[src/rtl/rr_bus_arbiter_if.sv]
// rtl/rr_bus_arbiter_if.sv - request/grant bundle between bus masters and the arbiter
interface rr_bus_arbiter_if #(
   parameter int NUM_REQUESTERS = 2
) ();
   localparam int IW = (NUM_REQUESTERS > 1) ? $clog2(NUM_REQUESTERS) : 1;

   logic [NUM_REQUESTERS-1:0] i_requests;
   logic                      i_done;
   logic [NUM_REQUESTERS-1:0] o_grants;
   logic                      o_grant_valid;
   logic [IW-1:0]             o_grant_index;
   logic                      o_timeout;

   modport master (
      output i_requests, i_done,
      input  o_grants, o_grant_valid, o_grant_index, o_timeout
   );

   modport slave (
      input  i_requests, i_done,
      output o_grants, o_grant_valid, o_grant_index, o_timeout
   );
endinterface

[src/rtl/rr_bus_arbiter.sv]
// rtl/rr_bus_arbiter.sv - round-robin bus arbiter with turnaround gap and tenure hold limit
module rr_bus_arbiter #(
   parameter int NUM_REQUESTERS  = 2,
   parameter int MAX_HOLD_CYCLES = 16
) (
   input  logic               clk,
   input  logic               rst_n,
   rr_bus_arbiter_if.slave    bus
);
   localparam int IW = (NUM_REQUESTERS > 1) ? $clog2(NUM_REQUESTERS) : 1;
   localparam int HW = (MAX_HOLD_CYCLES > 0) ? $clog2(MAX_HOLD_CYCLES + 1) : 1;
   localparam logic [IW-1:0] LAST_RST  = IW'(NUM_REQUESTERS - 1);
   localparam logic [HW-1:0] HOLD_LAST = HW'(MAX_HOLD_CYCLES - 1);

   typedef enum logic [1:0] {IDLE, GRANT, GAP} state_t;

   state_t                    state_q, state_d;
   logic [NUM_REQUESTERS-1:0] grants_q, grants_d;
   logic [IW-1:0]             index_q, index_d;
   logic [IW-1:0]             last_q, last_d;
   logic [HW-1:0]             hold_q, hold_d;
   logic                      timeout_q, timeout_d;

   logic                      win_found;
   logic [IW-1:0]             win_idx;
   logic [IW-1:0]             cand_idx;
   logic                      limit_hit;
   logic                      owner_req;

   // Search starts one past the previous owner and wraps, so every master gets a turn.
   always_comb begin
      win_found = 1'b0;
      win_idx   = '0;
      cand_idx  = '0;
      for (int k = 1; k <= NUM_REQUESTERS; k++) begin
         cand_idx = IW'((int'(last_q) + k) % NUM_REQUESTERS);
         if (!win_found && bus.i_requests[cand_idx]) begin
            win_found = 1'b1;
            win_idx   = cand_idx;
         end
      end
   end

   assign limit_hit = (MAX_HOLD_CYCLES > 0) && (hold_q == HOLD_LAST);
   assign owner_req = bus.i_requests[index_q];

   always_comb begin
      state_d   = state_q;
      grants_d  = grants_q;
      index_d   = index_q;
      last_d    = last_q;
      hold_d    = hold_q;
      timeout_d = 1'b0;
      case (state_q)
         IDLE, GAP: begin
            hold_d = '0;
            if (win_found) begin
               state_d           = GRANT;
               grants_d          = '0;
               grants_d[win_idx] = 1'b1;
               index_d           = win_idx;
               last_d            = win_idx;
            end else begin
               state_d  = IDLE;
               grants_d = '0;
               index_d  = '0;
            end
         end
         GRANT: begin
            // A normal release wins over the hold limit, so no timeout is flagged then.
            if (bus.i_done || !owner_req) begin
               state_d  = GAP;
               grants_d = '0;
               index_d  = '0;
            end else if (limit_hit) begin
               state_d   = GAP;
               grants_d  = '0;
               index_d   = '0;
               timeout_d = 1'b1;
            end else begin
               hold_d = hold_q + 1'b1;
            end
         end
         default: begin
            state_d  = IDLE;
            grants_d = '0;
            index_d  = '0;
            hold_d   = '0;
         end
      endcase
   end

   always_ff @(posedge clk) begin
      if (!rst_n) begin
         state_q   <= IDLE;
         grants_q  <= '0;
         index_q   <= '0;
         last_q    <= LAST_RST;
         hold_q    <= '0;
         timeout_q <= 1'b0;
      end else begin
         state_q   <= state_d;
         grants_q  <= grants_d;
         index_q   <= index_d;
         last_q    <= last_d;
         hold_q    <= hold_d;
         timeout_q <= timeout_d;
      end
   end

   assign bus.o_grants      = grants_q;
   assign bus.o_grant_valid = |grants_q;
   assign bus.o_grant_index = index_q;
   assign bus.o_timeout     = timeout_q;
endmodule

[src/flat_wrapper.sv]
// flat-port wrapper written by rule: the top's interface ports become plain ports
module rr_bus_arbiter_flat 
#(
   parameter int NUM_REQUESTERS  = 2,
   parameter int MAX_HOLD_CYCLES = 16
)
  (clk, rst_n, bus_i_requests, bus_i_done, bus_o_grants, bus_o_grant_valid, bus_o_grant_index, bus_o_timeout);
  rr_bus_arbiter_if #(.NUM_REQUESTERS(NUM_REQUESTERS)) bus_i ();
  input  logic clk;
  input  logic rst_n;
  input wire logic [$bits(bus_i.i_requests)-1:0] bus_i_requests;
  input wire logic [$bits(bus_i.i_done)-1:0] bus_i_done;
  output wire logic [$bits(bus_i.o_grants)-1:0] bus_o_grants;
  output wire logic [$bits(bus_i.o_grant_valid)-1:0] bus_o_grant_valid;
  output wire logic [$bits(bus_i.o_grant_index)-1:0] bus_o_grant_index;
  output wire logic [$bits(bus_i.o_timeout)-1:0] bus_o_timeout;
  assign bus_i.i_requests = bus_i_requests;
  assign bus_i.i_done = bus_i_done;
  assign bus_o_grants = bus_i.o_grants;
  assign bus_o_grant_valid = bus_i.o_grant_valid;
  assign bus_o_grant_index = bus_i.o_grant_index;
  assign bus_o_timeout = bus_i.o_timeout;
  rr_bus_arbiter #(.NUM_REQUESTERS(NUM_REQUESTERS), .MAX_HOLD_CYCLES(MAX_HOLD_CYCLES)) u_core (.clk(clk), .rst_n(rst_n), .bus(bus_i));
endmodule
[config.mk]
export PLATFORM = ihp-sg13g2
export DESIGN_NAME = rr_bus_arbiter_flat
export DESIGN_NICKNAME = d
export VERILOG_FILES = /design/src/rtl/rr_bus_arbiter_if.sv /design/src/rtl/rr_bus_arbiter.sv /design/src/flat_wrapper.sv
export SDC_FILE = /design/constraint.sdc
export NUM_CORES = 1
export LEC_CHECK = 0
export BUFFER_PORTS_ARGS = -buffer_cell sg13g2_buf_4
export CAP_MARGIN = 30
export CORE_AREA = 18 18 81 84
export DETAILED_ROUTE_END_ITERATION = 8
export DIE_AREA = 0 0 99 102
export PLACE_DENSITY = 0.46
export REMOVE_ABC_BUFFERS = 1
export SYNTH_ARGS = -nofsm -noshare
export SYNTH_HDL_FRONTEND = slang
export SYNTH_SLANG_ARGS = --single-unit
[constraint.sdc]
create_clock -name clk -period 1.2 [get_ports clk]
set_clock_uncertainty 0.05 [all_clocks]
set_input_delay 0.06 -clock clk [delete_from_list [all_inputs] [get_ports clk]]
set_output_delay 0.06 -clock clk [all_outputs]
set_load 0.005 [all_outputs]
==> results of run 1 <==
-- cell families after synthesis --
family / count (synthesis)
AND/OR/NAND/NOR: 31
AO/OA/AOI/OAI: 11
flip-flops: 11
buffers and inverters: 4
multiplexers: 1
other: 1
-- cell usage after synthesis --
cell	instances
nand2_1	6
nor3_1	4
o21ai_1	5
nand2b_1	1
and4_1	1
tiehi	1
nor2b_1	4
nor2_1	3
a21oi_1	4
and4_2	1
nand4_1	1
a21o_1	1
and2_1	3
and3_1	1
nor3_2	1
nand3b_1	1
mux2_2	1
buf_1	1
dfrbpq_1	11
nand2b_2	1
inv_1	3
a21oi_2	1
or2_2	1
nand3_1	2
-- metrics by stage --
stage	setup slack, ns	power, mW	cell area (µm²)	util (%)	std cells
final	0.1819	0.7072	1276	31.81	85
after global routing	0.1355	0.7442	1276	31.81	85
after CTS	0.1861	0.7174	1276	31.81	85
after detailed placement	0.2473	0.5784	1210	30.18	79
after global placement	0.2683	0.5787	1210	30.18	79
after floorplan	0.2867	0.5488	1065	-	68
-- tightest hold or removal path: stages --
cell and delay, ns:
buf_4 0.07, nand3_1 0.04, o21ai_1 0.04
-- power groups by stage --
stage / Clock (mW) / Combinational [mW] / Sequential [mW]
after global placement: 0 / 0.0589 / 0.520
final: 0.135 / 0.0620 / 0.510
after floorplan: 0 / 0.0301 / 0.519
after CTS: 0.146 / 0.0626 / 0.509
after detailed placement: 0 / 0.0585 / 0.520
after global routing: 0.165 / 0.0707 / 0.508
-- repair_timing --
| item | in CTS | in global routing |
|---|---|---|
| hold buffers | 2 | 0 |
| setup buffers | 0 | 0 |
| hold endpoints to repair | 2 | 0 |
-- how the worst min path moves through the flow --
stage	slack (ns)	from	cells after the start	end
5_1_grt	0.006	bus_i_requests[1]	3	u_core.bus.o_grant_index$_SDFFE_PN0P_
6_report	0.02	bus_i_requests[1]	3	u_core.bus.o_grant_index$_SDFFE_PN0P_
4_1_cts	0.007	bus_i_requests[1]	3	u_core.bus.o_grant_index$_SDFFE_PN0P_
3_5_place_dp	0.17	rst_n	2	u_core.last_q$_SDFFE_PN1P_
2_1_floorplan	0.08	rst_n	1	u_core.last_q$_SDFFE_PN1P_
3_3_place_gp	0.17	rst_n	2	u_core.last_q$_SDFFE_PN1P_
-- layer usage --
metal	up-vias	wire, µm
Metal4	0	3
Metal3	2	624
Metal2	177	967
Metal1	250	-
Metal5	-	0
-- flip-flops by register name (all words and copies together), names as in the netlist --
register / flops
u_core.last_q: 1
u_core.hold_q: 5
u_core.state_q: 2
u_core.bus.o_timeout: 1
u_core.bus.o_grant_index: 1
u_core.bus.o_grants: 1
-- final cells by class --
class	count	area share (%)
flip-flops and latches	11	42.25
multi-input cells	43	33.71
repair buffers	13	13.94
tie cells	11	6.259
clock buffers	3	2.134
inverters	3	1.280
clock inverters	1	0.4267
==> impl_metrics.ini, run 1 <==
[status]
status = complete, no violations

[global_route]
grt_start_max_net_pins = 7
grt_pass1_wl_um = 2649
grt_overflow = 0
grt_util_all_layers_pct = 2.555
busiest_layer = Metal2
metal2_usage_pct = 7.146
first_global_vias = 459
use_metal3_pct = 3.456
antenna_found_initial = 0
use_metal4_pct = 0

[layout]
num-fill-cells = 277
fin_nets = 91
n_antenna_cell = 0
syn2layout_area_growth_pct = 27.59
multi_input_area_um2 = 430.0
register_area_um2 = 538.9
layout_common_cells = dfrbpq_1, tiehi, buf_4, nand2_1, o21ai_1
drive_gt1_share_pct = 21.18

[drt]
via_per_inst = 5.047
drt-initial-drc-count = 28
wl_per_cell_um = 18.76
antenna_left = 0
drtPass1Iterations = 4
drc = 0
vias = 429
wl_um = 1595

[timing]
fin_crit_sh_pct = 84.84
holdWs_ns = 0.01522
final_max_slew_viol_count = 0
finalHoldViolations = 0
max_freq_ghz = 0.9822
final.setup.tns_ns = 0
tightest_slew_ns = 0.2613
period_minus_slack_ns = 1.018
setup_violations = 0
max_slew_margin_pct = 89.58
rsz0062_at_grt = no
drv_fanout = 0

[synth]
synth.area.mux_share_pct = 1.996
netlist_area_um2 = 999.7
yosysSeqAreaShare_pct = 53.90
synth_area_leaders = dfrbpq_1, o21ai_1, nand2_1, a21oi_1, nor2b_1
ys_types = 24
synthXorXnorAreaFrac_pct = 0
synth_comb_area_leader = simple AND/OR/NAND/NOR gates
synth_top_cell_area_share_pct = 53.90
syn_area_per_cell_um2 = 16.94
synth_area_leader_cell = dfrbpq_1
synth_compound_area_share_pct = 10.89
ys_seq_elements = 11
synthCells = 59
yosys_warnings = 1
synth-simple-area-share_pct = 30.13

[setup_path]
crit_chain = dlygate4sd3_1 -> buf_4 -> mux2_2 -> and4_2 -> a21oi_2 -> nor3_2
cp_max_fo = 5
worstReg2RegStart = u_core.bus.o_grant_index$_SDFFE_PN0P_
critPathBufInv = 2
required_ns = 1.19
rr_endpoint = u_core.hold_q[3]$_SDFFE_PN0P_
cp-endpoint = u_core.hold_q[3]$_SDFFE_PN0P_
reg2regPathDepth = 4
worst_setup_path_end_kind = register
path_depth = 6
critical_path_class = primary input to register
cp_slowest_cell = dlygate4sd3_1
start_kind = primary input
cpPeakStageDelay_ns = 0.35
cp.arrival_ns = 1.01
startpoint = bus_i_requests[0]
r2r_setup_slack_ns = 0.23
crit_family = buffers and inverters

[cts]
cts_buffers = 3
clkTransAtPathRegs_ns = 0.07
root_buffer = buf_2
clk_latency_ns = 0.17
htreeDepth = 1
cts_tree = done
cts_buffer_depth = 2
cts.sinks = 11
cts_resized = 0

[job]
max_cap_viol_count = 0

[floorplan]
pin_count = 10
start_util_pct = 24.93
nWellTaps = 0
core_um2 = 4010
die_area_um2 = 10100
placementRows = 17
fp.dieW_um = 99
dieHeight_um = 102

[power_and_ir_drop]
switching_power_mw = 0.1167
seq_power_share_pct = 72.1
comb_power_share_pct = 8.8
p_int_mw = 0.5903
p_clk_share_pct = 19.1
p_per_area_nw_per_um2 = 554.4
swShare_pct = 16.51
irDropWorstVdd_v = 0.003306
power_leakage_nw = 173.8

[place]
dpl.hpwl_um = 1238
io_buffer_count = 9
routabilityCongestion = 0.4355

[min_path]
hp-class = primary input to register
No activity file was read; power rests on OpenSTA's default activity.
==> inputs of run 2 (changes only) <==
- clock period: 1.2 -> 1 ns (I/O delays scaled with it)
==> run 2 against run 1 <==
Effect of this change: first-iteration DRC count down 36%; setup slack got worse by 0.11 ns; largest cell class unchanged; final area is 3.4% higher; clock power increased by 16%; highest routed layer unchanged; critical path type is now register to register.
==> impl_metrics.ini, run 2 (synthesized netlist as in run 1, its figures left out) <==
[cts]
cts.sinks = 11
cts_buffer_depth = 2
clkTransAtPathRegs_ns = 0.07
root_buffer = buf_2
clk_latency_ns = 0.16
cts_buffers = 3
cts_tree = done
htreeDepth = 1

[setup_path]
critPathBufInv = 0
critical_path_class = register to register
worstReg2RegStart = u_core.bus.o_grant_index$_SDFFE_PN0P_
cp_slowest_cell = and4_2
start_kind = register
r2r_setup_slack_ns = 0.07
worst_setup_path_end_kind = register
crit_family = simple AND/OR/NAND/NOR gates
cp_max_fo = 5
cpPeakStageDelay_ns = 0.23
reg2regPathDepth = 4
rr_endpoint = u_core.hold_q[3]$_SDFFE_PN0P_
path_depth = 4
cp.arrival_ns = 0.94
crit_chain = mux2_2 -> and4_2 -> and3_1 -> nor3_2
required_ns = 1.01

[timing]
final_max_slew_viol_count = 0
fin_crit_sh_pct = 92.83
setup_violations = 0
drv_fanout = 0
max_freq_ghz = 1.077
layout_setup_ws_ns = 0.07170
period_minus_slack_ns = 0.9283
holdWs_ns = 0.01249
tightest_slew_ns = 0.1645
max_slew_margin_pct = 93.44
rsz0062_at_grt = no
final.setup.tns_ns = 0
finalHoldViolations = 0

[global_route]
grt_util_all_layers_pct = 2.368
grt_pass1_wl_um = 2541
antenna_found_initial = 0
grt_start_max_net_pins = 7
first_global_vias = 469
grt_overflow = 0

[power_and_ir_drop]
total_power_mw = 0.8497
p_clk_share_pct = 18.5
power_leakage_nw = 171.8
comb_power_share_pct = 9.5
p_int_mw = 0.7128
p_per_area_nw_per_um2 = 644.2
switching_power_mw = 0.1368
irDropWorstVdd_v = 0.002331
seq_power_share_pct = 72.0
swShare_pct = 16.10

[drt]
wl_metal2_um = 903
wl_metal4_um = 5
wl_per_cell_um = 17.43
antenna_left = 0
drtPass1Iterations = 4
via_per_inst = 5.079
drt-initial-drc-count = 18
vias = 452
drc = 0
wl_um = 1551
dr_wl_metal3_um = 643

[layout]
top_regs = u_core.hold_q x5, u_core.state_q x2
final_util_pct = 32.90
num-fill-cells = 272
n_antenna_cell = 0
fin_nets = 95
syn2layout_area_growth_pct = 31.94
largest_reg_flops = 5
multi_input_area_um2 = 437.3
register_area_um2 = 538.9
instances_no_fill = 89
layout_common_cells = dfrbpq_1, tiehi, buf_4, nand2_1
drive_gt1_share_pct = 22.47
final_area_um2 = 1319
largest_register = u_core.hold_q

[status]
status = complete, no violations

[min_path]
hold_path_end = u_core.bus.o_grant_index$_SDFFE_PN0P_
hp-start = bus_i_requests[1]
hold_depth = 3
hp-class = primary input to register

[place]
postPlaceCellArea_um2 = 1225
io_buffer_count = 9
routabilityCongestion = 0.4355
preCtsSetupSlack_ns = 0.08235
dpl.hpwl_um = 1243
place_inst = 81

[floorplan]
placementRows = 17
fp.dieW_um = 99
pin_count = 10
start_util_pct = 24.93
dieHeight_um = 102
core_um2 = 4010
die_area_um2 = 10100
nWellTaps = 0

[job]
max_cap_viol_count = 0
run 2: changes by cell type in the layout (fill, tap and decap cells not counted):
cell / delta
buf_1: +3
nor3_1: -1
nor3_2: +1
buf_4: +1
run 2: tightest hold or removal path: cells and delay by family:
kind | cells | cell delay [ns]
buffers and inverters | 1 | 0.07
AND/OR/NAND/NOR | 1 | 0.04
AO/OA/AOI/OAI | 1 | 0.04
run 2: metal layers:
metal	global-route usage (%)	share of wire [%]	up-vias
Metal5	0	0	-
Metal1	-	-	261
Metal4	0	0.32	0
Metal3	3.828	41	2
Metal2	5.830	58	189
run 2: timing repair:
action | CTS | global route
endpoints found under the setup margin | 0 | 5
gates resized for setup | 0 | 1
hold buffers | 2 | 0
setup buffers | 0 | 2
endpoints found under the hold margin | 2 | 0
run 2: worst max-delay path by stage:
stage               slack, ns                            end                                   from
CTS                      0.02  u_core.hold_q[4]$_SDFFE_PN0P_                                  rst_n
global placement         0.07  u_core.hold_q[3]$_SDFFE_PN0P_  u_core.bus.o_grant_index$_SDFFE_PN0P_
global route             0.02  u_core.hold_q[3]$_SDFFE_PN0P_  u_core.bus.o_grant_index$_SDFFE_PN0P_
floorplan                0.09  u_core.hold_q[3]$_SDFFE_PN0P_  u_core.bus.o_grant_index$_SDFFE_PN0P_
detailed placement       0.08  u_core.hold_q[3]$_SDFFE_PN0P_  u_core.bus.o_grant_index$_SDFFE_PN0P_
finish                   0.07  u_core.hold_q[3]$_SDFFE_PN0P_  u_core.bus.o_grant_index$_SDFFE_PN0P_
run 2: area by class of cell:
type / instances / share of cell area, %
clock buffers: 3 / 2.063
clock inverters: 1 / 0.4127
inverters: 3 / 1.238
multi-input cells: 43 / 33.15
flip-flops and latches: 11 / 40.85
tie cells: 11 / 6.052
repair buffers: 17 / 16.23
run 2: power by group through the flow:
stage / combinational, mW / clock (mW) / sequential [mW]
2_1_floorplan: 0.0361 / 0 / 0.622
4_1_cts: 0.0769 / 0.169 / 0.610
3_3_place_gp: 0.0719 / 0 / 0.624
5_1_grt: 0.0895 / 0.190 / 0.610
3_5_place_dp: 0.0721 / 0 / 0.623
6_report: 0.0804 / 0.157 / 0.612
==> inputs of run 3 (changes only) <==
- RECOVER_POWER: not set -> 50
==> run 3 against run 2 <==
Effect of this change: core utilization unchanged; first-iteration DRC count is 5.6% lower; register-to-register slack barely moved; maximum frequency is essentially flat; via count is 0.22% lower; sequential cell count stayed put.
==> impl_metrics.ini, run 3 (synthesized netlist as in run 1, its figures left out) <==
[layout]
n_antenna_cell = 0
syn2layout_area_growth_pct = 31.94
drive_gt1_share_pct = 16.85
largest_reg_flops = 5
fin_nets = 95
largest_register = u_core.hold_q
final_util_pct = 32.90
layout_common_cells = dfrbpq_1, tiehi, nand2_1
top_regs = u_core.hold_q x5, u_core.state_q x2

[timing]
max_freq_ghz = 1.077
drv_fanout = 0
setup_violations = 0
period_minus_slack_ns = 0.9284
tightest_slew_ns = 0.1646
max_slew_margin_pct = 93.44
holdWs_ns = 0.01279
rsz0062_at_grt = no
final_max_slew_viol_count = 0
finalHoldViolations = 0
final.setup.tns_ns = 0
fin_crit_sh_pct = 92.84

[power_and_ir_drop]
p_int_mw = 0.7104
switching_power_mw = 0.1356
p_clk_share_pct = 18.6
comb_power_share_pct = 9.1
irDropWorstVdd_v = 0.002329
p_per_area_nw_per_um2 = 641.5
seq_power_share_pct = 72.3
power_leakage_nw = 170.9
swShare_pct = 16.03

[cts]
htreeDepth = 1
cts_buffer_depth = 2
cts_tree = done
cts.sinks = 11
clkTransAtPathRegs_ns = 0.07
clk_latency_ns = 0.16
root_buffer = buf_2
cts_buffers = 3

[place]
routabilityCongestion = 0.4355
io_buffer_count = 9
dpl.hpwl_um = 1243

[drt]
dr_wl_metal3_um = 641
antenna_left = 0
drtPass1Iterations = 4
drc = 0
drt-initial-drc-count = 17
vias = 451
wl_metal4_um = 13
via_per_inst = 5.067
highest_layer = Metal4
wl_um = 1559
wl_per_cell_um = 17.52
wl_metal2_um = 904

[setup_path]
cp_max_fo = 5
cp.arrival_ns = 0.94
start_kind = register
required_ns = 1.01
critical_path_class = register to register
worst_setup_path_end_kind = register
reg2regPathDepth = 4

[floorplan]
placementRows = 17
pin_count = 10
core_um2 = 4010
start_util_pct = 24.93
dieHeight_um = 102
fp.dieW_um = 99
die_area_um2 = 10100
nWellTaps = 0

[global_route]
grt_overflow = 0
grt_start_max_net_pins = 7
first_global_vias = 469
grt_util_all_layers_pct = 2.368
antenna_found_initial = 0
grt_pass1_wl_um = 2541

[min_path]
hold_depth = 3
hp-class = primary input to register

[job]
max_cap_viol_count = 0

[status]
status = complete, no violations
## run 3: changes by cell type in the layout (fill, tap and decap cells not counted), sizes merged
cell         change
dlygate4sd1      +1
buf              -5
dlygate4sd2      +4
## run 3: area by class of cell
| cell class | count | area, µm² |
|---|---|---|
| fill | 272 | 2691 |
| sequential | 11 | 538.9 |
| multi-input combinational | 43 | 437.3 |
| timing repair buffer | 17 | 214.1 |
| tie | 11 | 79.83 |
| clock buffer | 3 | 27.22 |
| inverter | 3 | 16.33 |
| clock inverter | 1 | 5.443 |
## run 3: power by group through the flow
stage | Sequential (mW) | Combinational (mW) | Clock [mW]
floorplan | 0.622 | 0.0361 | 0
CTS | 0.610 | 0.0769 | 0.169
global route | 0.610 | 0.0865 | 0.190
global placement | 0.624 | 0.0719 | 0
finish | 0.612 | 0.0774 | 0.157
detailed placement | 0.623 | 0.0721 | 0
## run 3: path summary, 6_finish.rpt
path | from | endpoint | slack, ns
setup reg to reg | u_core.bus.o_grant_index$_SDFFE_PN0P_ | u_core.hold_q[3]$_SDFFE_PN0P_ | 0.07
hold reg to reg | u_core.hold_q[4]$_SDFFE_PN0P_ | u_core.hold_q[4]$_SDFFE_PN0P_ | 0.24
setup / recovery | u_core.bus.o_grant_index$_SDFFE_PN0P_ | u_core.hold_q[3]$_SDFFE_PN0P_ | 0.07
hold / removal | bus_i_requests[1] | u_core.bus.o_grant_index$_SDFFE_PN0P_ | 0.01
## run 3: through the flow
step	setup WS [ns]	power [mW]	instances	cell area, µm²
2_1_floorplan	0.08668	0.6585	68	1065
3_3_place_gp	0.06746	0.6955	81	1225
3_5_place_dp	0.08235	0.6952	81	1225
4_1_cts	0.01537	0.8567	87	1290
5_1_grt	0.01817	0.8859	89	1319
6_report	0.07162	0.8462	89	1319
## run 3: worst max-delay path, cell delays in order, from the launching register on
cell and delay (ns):
dfrbpq_1 0.20, mux2_2 0.16, and4_2 0.23, and3_1 0.14
nor3_2 0.04
## run 3: layer usage
layer	global-route usage, %	up-vias
Metal1	-	261
Metal2	5.830	186
Metal3	3.828	4
Metal4	0	0
Metal5	0	-
## run 3: what timing repair did
| action | in CTS | in global routing |
|---|---|---|
| endpoints found under the hold margin | 2 | 0 |
| endpoints found under the setup margin | 0 | 5 |
| hold buffers | 2 | 0 |
| setup buffers | 0 | 2 |
| gates resized for setup | 0 | 1 |
